### src/rtl/instr_trace_buffer.sv
// Instruction trace recorder: snoops retired instructions into a circular buffer,
// freezes on trigger/HALT/post-count, then replays entries oldest-first.
module instr_trace_buffer #(
  parameter int unsigned DEPTH = 16,
  parameter int unsigned PC_W  = 32,
  parameter int unsigned TS_W  = 16
) (
  input  logic                       clk,
  input  logic                       reset,
  input  logic                       in_valid,
  input  logic [PC_W-1:0]            in_pc,
  input  logic [31:0]                in_instr,
  input  logic                       arm,
  input  logic                       clear,
  input  logic [31:0]                trig_mask,
  input  logic [31:0]                trig_value,
  input  logic [$clog2(DEPTH):0]     post_count,
  output logic [1:0]                 state,
  output logic                       triggered,
  output logic                       halt_seen,
  output logic [$clog2(DEPTH):0]     fill,
  output logic                       rd_valid,
  input  logic                       rd_ready,
  output logic [PC_W-1:0]            rd_pc,
  output logic [31:0]                rd_instr,
  output logic [TS_W-1:0]            rd_delta,
  output logic                       rd_last
);

  localparam int unsigned AW = $clog2(DEPTH);
  localparam int unsigned CW = AW + 1;
  localparam int unsigned EW = PC_W + 32 + TS_W;
  localparam logic [7:0]  OP_HALT = 8'h09;

  typedef enum logic [1:0] {
    S_IDLE  = 2'd0,
    S_ARMED = 2'd1,
    S_POST  = 2'd2,
    S_DONE  = 2'd3
  } state_t;

  state_t          state_q, state_d;
  logic [EW-1:0]   mem [DEPTH];
  logic [AW-1:0]   wr_ptr;
  logic [AW-1:0]   rd_ptr;
  logic [CW-1:0]   fill_q;
  logic [CW-1:0]   pc_lat;
  logic [CW-1:0]   pc_clamp;
  logic [CW-1:0]   remaining;
  logic [CW-1:0]   rd_idx;
  logic [TS_W-1:0] dcnt;
  logic            trig_q;
  logic            halt_q;
  logic            capture;
  logic            match;
  logic            is_halt;
  logic            xfer;
  logic [EW-1:0]   rd_word;

  assign capture  = in_valid && (state_q == S_ARMED || state_q == S_POST);
  assign match    = (in_instr & trig_mask) == (trig_value & trig_mask);
  assign is_halt  = in_instr[7:0] == OP_HALT;
  assign pc_clamp = (post_count == '0) ? CW'(1) :
                    (post_count > CW'(DEPTH)) ? CW'(DEPTH) : post_count;

  // Readout walks from the oldest surviving entry; fill==DEPTH starts at wr_ptr.
  assign rd_ptr   = wr_ptr - AW'(fill_q) + AW'(rd_idx);
  assign rd_word  = mem[rd_ptr];
  assign rd_valid = (state_q == S_DONE) && (rd_idx < fill_q);
  assign rd_last  = rd_valid && ((fill_q - rd_idx) == CW'(1));
  assign xfer     = rd_valid && rd_ready;
  assign rd_pc    = rd_valid ? rd_word[EW-1 -: PC_W] : '0;
  assign rd_instr = rd_valid ? rd_word[TS_W +: 32]   : '0;
  assign rd_delta = rd_valid ? rd_word[TS_W-1:0]     : '0;

  assign state     = state_q;
  assign triggered = trig_q;
  assign halt_seen = halt_q;
  assign fill      = fill_q;

  always_ff @(posedge clk) begin
    if (reset) state_q <= S_IDLE;
    else       state_q <= state_d;
  end

  always_comb begin
    state_d = state_q;
    case (state_q)
      S_IDLE:  if (arm) state_d = S_ARMED;
      S_ARMED: if (capture && (match || is_halt))
                 state_d = (pc_lat == CW'(1) || is_halt) ? S_DONE : S_POST;
      S_POST:  if (capture && (is_halt || remaining == CW'(1))) state_d = S_DONE;
      S_DONE:  if (xfer && rd_last) state_d = S_IDLE;
      default: state_d = S_IDLE;
    endcase
    if (clear) state_d = S_IDLE;
  end

  // First entry of a capture always records a zero delta.
  always_ff @(posedge clk) begin
    if (capture) mem[wr_ptr] <= {in_pc, in_instr, (fill_q == '0) ? TS_W'(0) : dcnt};
  end

  always_ff @(posedge clk) begin
    if (reset || clear) begin
      wr_ptr    <= '0;
      fill_q    <= '0;
      rd_idx    <= '0;
      dcnt      <= '0;
      trig_q    <= 1'b0;
      halt_q    <= 1'b0;
      pc_lat    <= CW'(1);
      remaining <= '0;
    end else begin
      case (state_q)
        S_IDLE: if (arm) begin
          wr_ptr <= '0;
          fill_q <= '0;
          rd_idx <= '0;
          dcnt   <= '0;
          trig_q <= 1'b0;
          halt_q <= 1'b0;
          pc_lat <= pc_clamp;
        end
        S_ARMED, S_POST: begin
          if (capture) begin
            wr_ptr <= wr_ptr + AW'(1);
            if (fill_q != CW'(DEPTH)) fill_q <= fill_q + CW'(1);
            dcnt <= TS_W'(1);
            if (is_halt) halt_q <= 1'b1;
            if (state_q == S_ARMED && (match || is_halt)) begin
              trig_q    <= 1'b1;
              remaining <= pc_lat - CW'(1);
            end
            if (state_q == S_POST) remaining <= remaining - CW'(1);
          end else if (dcnt != '1) begin
            dcnt <= dcnt + TS_W'(1);
          end
        end
        S_DONE: if (xfer) begin
          if (rd_last) begin
            fill_q <= '0;
            rd_idx <= '0;
          end else begin
            rd_idx <= rd_idx + CW'(1);
          end
        end
        default: ;
      endcase
    end
  end

endmodule

### config.mk
export PLATFORM = ihp-sg13g2
export DESIGN_NAME = instr_trace_buffer
export DESIGN_NICKNAME = d
export VERILOG_FILES = /design/src/rtl/instr_trace_buffer.sv
export SDC_FILE = /design/constraint.sdc
export NUM_CORES = 1
export LEC_CHECK = 0
export BUFFER_PORTS_ARGS = -buffer_cell sg13g2_buf_4
export CORE_MARGIN = 30
export CORE_UTILIZATION = 35
export DETAILED_ROUTE_END_ITERATION = 7
export PLACE_DENSITY_LB_ADDON = 0.05
export SETUP_SLACK_MARGIN = 0.2
export SYNTH_ARGS = -nofsm -noshare
export SYNTH_HDL_FRONTEND = slang
export SYNTH_SLANG_ARGS = --single-unit
export TNS_END_PERCENT = 5
### constraint.sdc
create_clock -name clk -period 1.9 [get_ports clk]
set_input_delay 0.19 -clock clk [delete_from_list [all_inputs] [get_ports clk]]
set_output_delay 0.19 -clock clk [all_outputs]
set_load 0.005 [all_outputs]
==> run_results.csv, run 1 <==
group,metric,value,unit
sta,finalSetupTns,-62.95,ns
routing,drc,0,
final_layout,design_area,151900,um2
synth,yosys.area.top_type_share,0.5518,
routing,wl_metal2,137700,um
cts,cts_root_buf,"buf_16",
sta,finalSetupViolations,81,
critical_path,cp.arrival,2.58,ns
placement,dp.cells,7035,
critical_path,r2r_end,"fill[4]",
cts,cts_buffers,215,
synth,synthesis.area,117500,um2
die,ios,230,
global_routing,grt_pass1_wl,378600,um
final_layout,area_growth,29.25,%
sta,rsz0062_at_grt,"yes",
min_path,min_path_type,"primary input to register",
routing,wl_metal4,1117,um
global_routing,grt_usage,0.08145,
critical_path,r2r_start,"fill[1]",
die,die_x,639.5,um
synth,yosysWarnings,1,
sta,fmax,0.3604,GHz
die,rows,153,
synth,netlist-cell-type-count,40,
final_layout,antennaDiodeCount,0,
placement,dpl_cell_area,137100,um2
global_routing,grt-ovfl-total,0,
routing,dr.pass1.iters,4,
pwr,leakage,12620,nW
cts,path_clk_slew,0.03,ns
global_routing,grt_pass1_vias,46670,
die,coreArea,334800,um2
routing,vias_per_cell,5.671,
global_routing,grt_max_degree,17,
routing,wl_metal3,123200,um
die,taps,0,
sta,fin_crit,2.775,ns
critical_path,crit_fanout,6,
placement,gp_congestion,0.4816,
synth,synth_top_cell_by_area,"dfrbpq_1",
critical_path,regToRegSetupSlack,0.06,ns
status,violations,"max-fanout violations, negative setup slack",
final_layout,drive_gt1_frac,0.1521,
synth,yosysSeqAreaShare,0.5518,
synth,avgSynthCellArea,23.16,um2
sta,worstMarginPinSlew,0.4929,ns
cts,clock_latency,0.45,ns
cts,cts_tree,"done",
cts,cts_sinks,1324,
routing,wl,262100,um
sta,period_share,1.460,
final_layout,fin_nets,7526,
status,status,"complete, but fails checks",
die,die_y,639.5,um
die,start_util,0.3511,
synth,synth.ff_latch_count,1324,
final_layout,fin_cells,7392,
routing,ant_nets,0,
synth,synth_ff_type,"dfrbpq_1",
placement,portBuffers,229,
sta,fanout_violations,1,
final_layout,layout_commonest_cell,"mux2_1",
cts,htree_levels,5,
routing,wl_per_cell,35.45,um
sta,final_hold_viol_count,0,
cts,ctsLongestPathBuffers,4,
critical_path,reg2reg_depth,12,
flow_run,drv_cap,0,
sta,setup_slack,-0.8748,ns
global_routing,antenna_found_initial,7,
sta,slew_violations,0,
critical_path,startpoint_type,"register",
min_path,hold_depth,3,
placement,dp_hpwl,200300,um
pwr,p_per_area,456.9,nW/um2
synth,synthTopCellsByArea,"dfrbpq_1, mux2_1, mux4_1, o21ai_1, nand2_1",
critical_path,required,1.71,ns
routing,routed.top_layer,"Metal4",
min_path,min_to,"mem[14][29]",
sta,relSlewSlack,0.8034,
synth,syn_inst,5076,
critical_path,worst-setup-path-type,"register to output port",
pwr,ir_drop,8619,uV
routing,drtIter0Drc,1401,
final_layout,most-common-layout-cells,"mux2_1, tiehi, dfrbpq_1, o21ai_1, buf_1",
final_layout,final_util,0.4538,
sta,fin_skew,0.01520,ns
min_path,hp-start,"in_instr[13]",
final_layout,num-fill-cells,18830,
critical_path,endpoint_kind,"output port",
die,dieArea,409000,um2
routing,vias,41920,
[how the worst max path moves through the flow]
stage / to / start / cells past startpoint
after floorplan: rd_delta[0] / rd_idx[1] / 13
after global placement: rd_delta[1] / wr_ptr[0] / 15
after detailed placement: rd_instr[8] / wr_ptr[0] / 13
after CTS: rd_delta[1] / rd_idx[0] / 15
after global routing: rd_delta[1] / wr_ptr[1] / 14
final: rd_delta[3] / wr_ptr[0] / 15
[timing repair]
item                                    in CTS  in global routing
resized for setup                          141                230
hold buffers                                79                  1
pin swaps                                   35                131
setup buffers                               28                 27
endpoints found under the setup margin     912                916
hold endpoints to repair                   454                  3
[metrics by stage]
stage	power [mW]	hold WS (ns)	setup slack [ns]
floorplan	42.00	0.2622	0.1363
global placement	43.56	0.2709	-0.7119
detailed placement	43.56	0.2753	-0.7168
CTS	69.70	0.01200	-1.123
global route	71.30	0.004272	-1.243
finish	69.41	0.1639	-0.8748
[cell type report]
type                            count  area (um2)  share of cell area
Clock buffer                      221       10020             0.06598
Clock inverter                      1       10.89          0.00007165
Inverter                           20       119.8           0.0007882
Multi-Input combinational cell   3148       46770              0.3078
Sequential cell                  1324       64880              0.4270
Tie cell                         1324        9609             0.06324
Timing Repair Buffer             1354       20520              0.1351
[logic make-up (layout without fill, tap and decap cells)]
family,count (synthesis),after routing,synth area share
muxes,1584,1584,0.2720
buffers and inverters,603,1596,0.05131
DFF,1324,1324,0.5518
AOI/OAI and AO/OA,689,689,0.05417
and+or+nand+nor,818,818,0.06364
xor gates and xnor gates,57,57,0.007038
other,1,1324,0.00006174
[routing by layer]
metal   track usage  up-vias
Metal5            0        -
Metal4            0        0
Metal3       0.1416      166
Metal2       0.1879    19150
Metal1            -    22600
[synthesized netlist by cell type, types with 3 or more instances]
cell type and instances:
a21o_1 5, a21oi_1 44, a221oi_1 9, a22oi_1 22
and2_1 15, and3_1 162, buf_1 214, buf_16 8
buf_2 253, buf_4 93, buf_8 15, dfrbpq_1 1324
inv_1 18, mux2_1 1422, mux4_1 162, nand2_1 318
nand2_2 4, nand2b_1 165, nand3_1 28, nand3b_1 4
nand4_1 9, nor2_1 52, nor2_2 6, nor2b_1 12
nor2b_2 3, nor3_1 14, nor4_1 6, o21ai_1 607
or2_1 9, or3_1 3, xnor2_1 14, xor2_1 43
[report_power, final]
group          internal (mW)  switching (mW)
Sequential              38.5           0.202
Combinational           2.85            1.97
Clock                   16.9            8.91
Total                   58.3            11.1
[flip-flops by register name, summed over array words and instances, names as in the netlist]
name,count
mem,1280
dcnt,16
fill,5
pc_lat,5
rd_idx,5
remaining,5
wr_ptr,4
state,2
halt_seen,1
triggered,1
[critical path, cell delays in order, from the launching register on]
cell and delay (ns):
dfrbpq_2 0.20, nor2_2 0.08, buf_2 0.10, nor2_2 0.03, a221oi_1 0.20, mux2_1 0.21
or2_1 0.12, o21ai_1 0.12, buf_2 0.14, nand2_2 0.13, buf_16 0.12, buf_8 0.09
mux2_1 0.13, o21ai_1 0.24, buf_2 0.16, buf_8 0.07
Note: power is estimated with default switching activity, not from simulation.
==> run 2, diff against run 1 <==
CORE_ASPECT_RATIO = 0.8   (was not set)
==> run 2 against run 1 <==
Effect of this change: global-route usage fell by 0.068 points; largest power group unchanged; the run still ends with max-fanout violations, negative setup slack unresolved; design area fell by 1.9%; worst hold slack got worse by 0.032 ns; final cell count fell by 0.55%; power fell by 0.29%; non-clock buffer count fell by 41; sequential power barely moved; fmax rose by 1.7%; via count fell by 0.85%; clock power barely moved; worst setup slack improved by 0.045 ns; core utilization fell by 0.93 points; largest cell class unchanged.
==> run_results.csv, run 2 (synthesis results as in run 1) <==
group,metric,value,unit
routing,vias,41570,
global_routing,grt_max_degree,17,
cts,cts_buffers,215,
routing,wl_per_cell,35.44,um
status,status,"complete, but fails checks",
routing,drc,0,
critical_path,crit_fanout,8,
final_layout,most-common-layout-cells,"mux2_1, tiehi, dfrbpq_1, o21ai_1, buf_1",
cts,cts_tree,"done",
final_layout,top_register,"mem",
pwr,ir_drop,13060,uV
sta,setup_slack,-0.8294,ns
pwr,p_sw_frac,0.1596,
sta,fanout_violations,1,
cts,path_clk_slew,0.03,ns
final_layout,fin_cells,7351,
pwr,combinationalPowerShare,0.067,
critical_path,reg2reg_depth,11,
final_layout,reg_top3,"mem x1280, dcnt x16",
final_layout,drive_gt1_frac,0.1375,
status,violations,"max-fanout violations, negative setup slack",
final_layout,fin_nets,7485,
die,start_util,0.3506,
global_routing,grt_usage,0.08077,
die,die_y,578.3,um
routing,drtIter0Drc,1277,
die,dieArea,409400,um2
sta,relSlewSlack,0.8465,
critical_path,startpoint_type,"register",
critical_path,cp.arrival,2.54,ns
global_routing,grt_pass1_wl,378600,um
placement,dp.cells,7002,
flow_run,drv_cap,0,
min_path,min_path_type,"primary input to register",
die,ios,230,
routing,ant_nets,0,
final_layout,largest_reg_flops,1280,
pwr,p_clk_frac,0.374,
sta,fmax,0.3664,GHz
die,rows,137,
critical_path,required,1.71,ns
min_path,hold_depth,3,
sta,finalSetupViolations,82,
final_layout,antennaDiodeCount,0,
placement,dpl_cell_area,135900,um2
die,coreArea,335300,um2
final_layout,num-fill-cells,19190,
sta,slew_violations,0,
final_layout,layout_commonest_cell,"mux2_1",
placement,portBuffers,229,
global_routing,antenna_found_initial,3,
sta,period_share,1.437,
cts,ctsLongestPathBuffers,4,
final_layout,design_area,149100,um2
placement,dp_hpwl,197700,um
pwr,p_int,58.16,mW
routing,dr.pass1.iters,4,
placement,pre_cts_ws,-0.8305,ns
global_routing,grt_pass1_vias,47000,
pwr,p_switching,11.05,mW
routing,wl,260500,um
cts,clock_latency,0.45,ns
cts,htree_levels,5,
critical_path,endpoint_kind,"output port",
pwr,seqPwrFrac,0.560,
critical_path,worst-setup-path-type,"register to output port",
die,die_x,707.9,um
critical_path,r2r_start,"rd_idx[0]",
placement,gp_congestion,0.4783,
final_layout,final_util,0.4445,
critical_path,regToRegSetupSlack,0.04,ns
sta,final_hold_viol_count,0,
min_path,min_to,"mem[0][19]",
critical_path,r2r_end,"fill[4]",
sta,rsz0062_at_grt,"yes",
final_layout,seq_area,64870,um2
pwr,leakage,12740,nW
final_layout,multi_input_area,46710,um2
min_path,hp-start,"in_instr[3]",
sta,fin_crit,2.729,ns
global_routing,grt-ovfl-total,0,
pwr,p_per_area,464.3,nW/um2
pwr,finalPower,69.21,mW
sta,worstMarginPinSlew,0.3849,ns
die,taps,0,
sta,fin_skew,0.01924,ns
final_layout,area_growth,26.80,%
routing,vias_per_cell,5.654,
cts,cts_root_buf,"buf_16",
cts,cts_sinks,1324,
## run 2: cell count changes in the layout (fill, tap and decap cells not counted), sizes merged
| cell | change |
|---|---|
| buf | -40 |
| dlygate4sd3 | +2 |
| dlygate4sd2 | -3 |
## run 2: area by class of cell
cell class | count | area share
timing repair buffer | 1313 | 0.1188
tie | 1324 | 0.06447
clock buffer | 221 | 0.06725
inverter | 20 | 0.0007790
clock inverter | 1 | 0.00007303
sequential | 1324 | 0.4352
multi-input combinational | 3148 | 0.3134
## run 2: metrics by stage
| step | setup TNS, ns | hold WS [ns] |
|---|---|---|
| after floorplan | 0 | 0.2622 |
| after global placement | -39.32 | 0.2706 |
| after detailed placement | -44.33 | 0.2751 |
| after CTS | -80.65 | 0.007346 |
| after global routing | -92.23 | 0.01285 |
| final | -59.62 | 0.1318 |
## run 2: routing by layer
metal   vias to the layer above  GRT usage  routed length (um)  share of wire
Metal4                        0          0                1036         0.0040
Metal5                        -          0                   0              0
Metal3                      157     0.1556              135200           0.52
Metal2                    18950     0.1677              124300           0.48
Metal1                    22460          -                   -              -
## run 2: worst max path at each step
stage	start	to	cells after the start
2_1_floorplan	rd_idx[1]	rd_delta[0]	13
3_3_place_gp	rd_idx[1]	rd_instr[28]	13
3_5_place_dp	wr_ptr[0]	rd_delta[11]	17
4_1_cts	wr_ptr[1]	rd_delta[5]	15
5_1_grt	wr_ptr[1]	rd_instr[28]	15
6_report	rd_idx[1]	rd_pc[31]	15
## run 2: repair_timing
action	in CTS	in global routing
endpoints found under the hold margin	518	1
gates cloned	0	0
endpoints found under the setup margin	946	1114
gates resized for setup	92	95
hold buffers	78	1
setup buffers	15	33
pin swaps	35	62
## run 2: power groups by stage
| stage | clock network [mW] | registers, mW | logic, mW |
|---|---|---|---|
| global route | 27.3 | 38.8 | 4.99 |
| detailed placement | 0 | 39.0 | 4.42 |
| CTS | 26.3 | 38.7 | 4.59 |
| finish | 25.9 | 38.7 | 4.61 |
| floorplan | 0 | 39.0 | 3.05 |
| global placement | 0 | 39.0 | 4.43 |
## run 2: critical path: stages (launching register included)
cell      delay (ns)
dfrbpq_2        0.19
buf_2           0.11
xnor2_1         0.12
xnor2_1         0.17
xor2_1          0.14
buf_2           0.12
buf_4           0.13
buf_16          0.09
buf_8           0.07
buf_4           0.11
buf_1           0.10
mux4_1          0.23
and3_1          0.13
o21ai_1         0.09
o21ai_1         0.16
buf_4           0.12
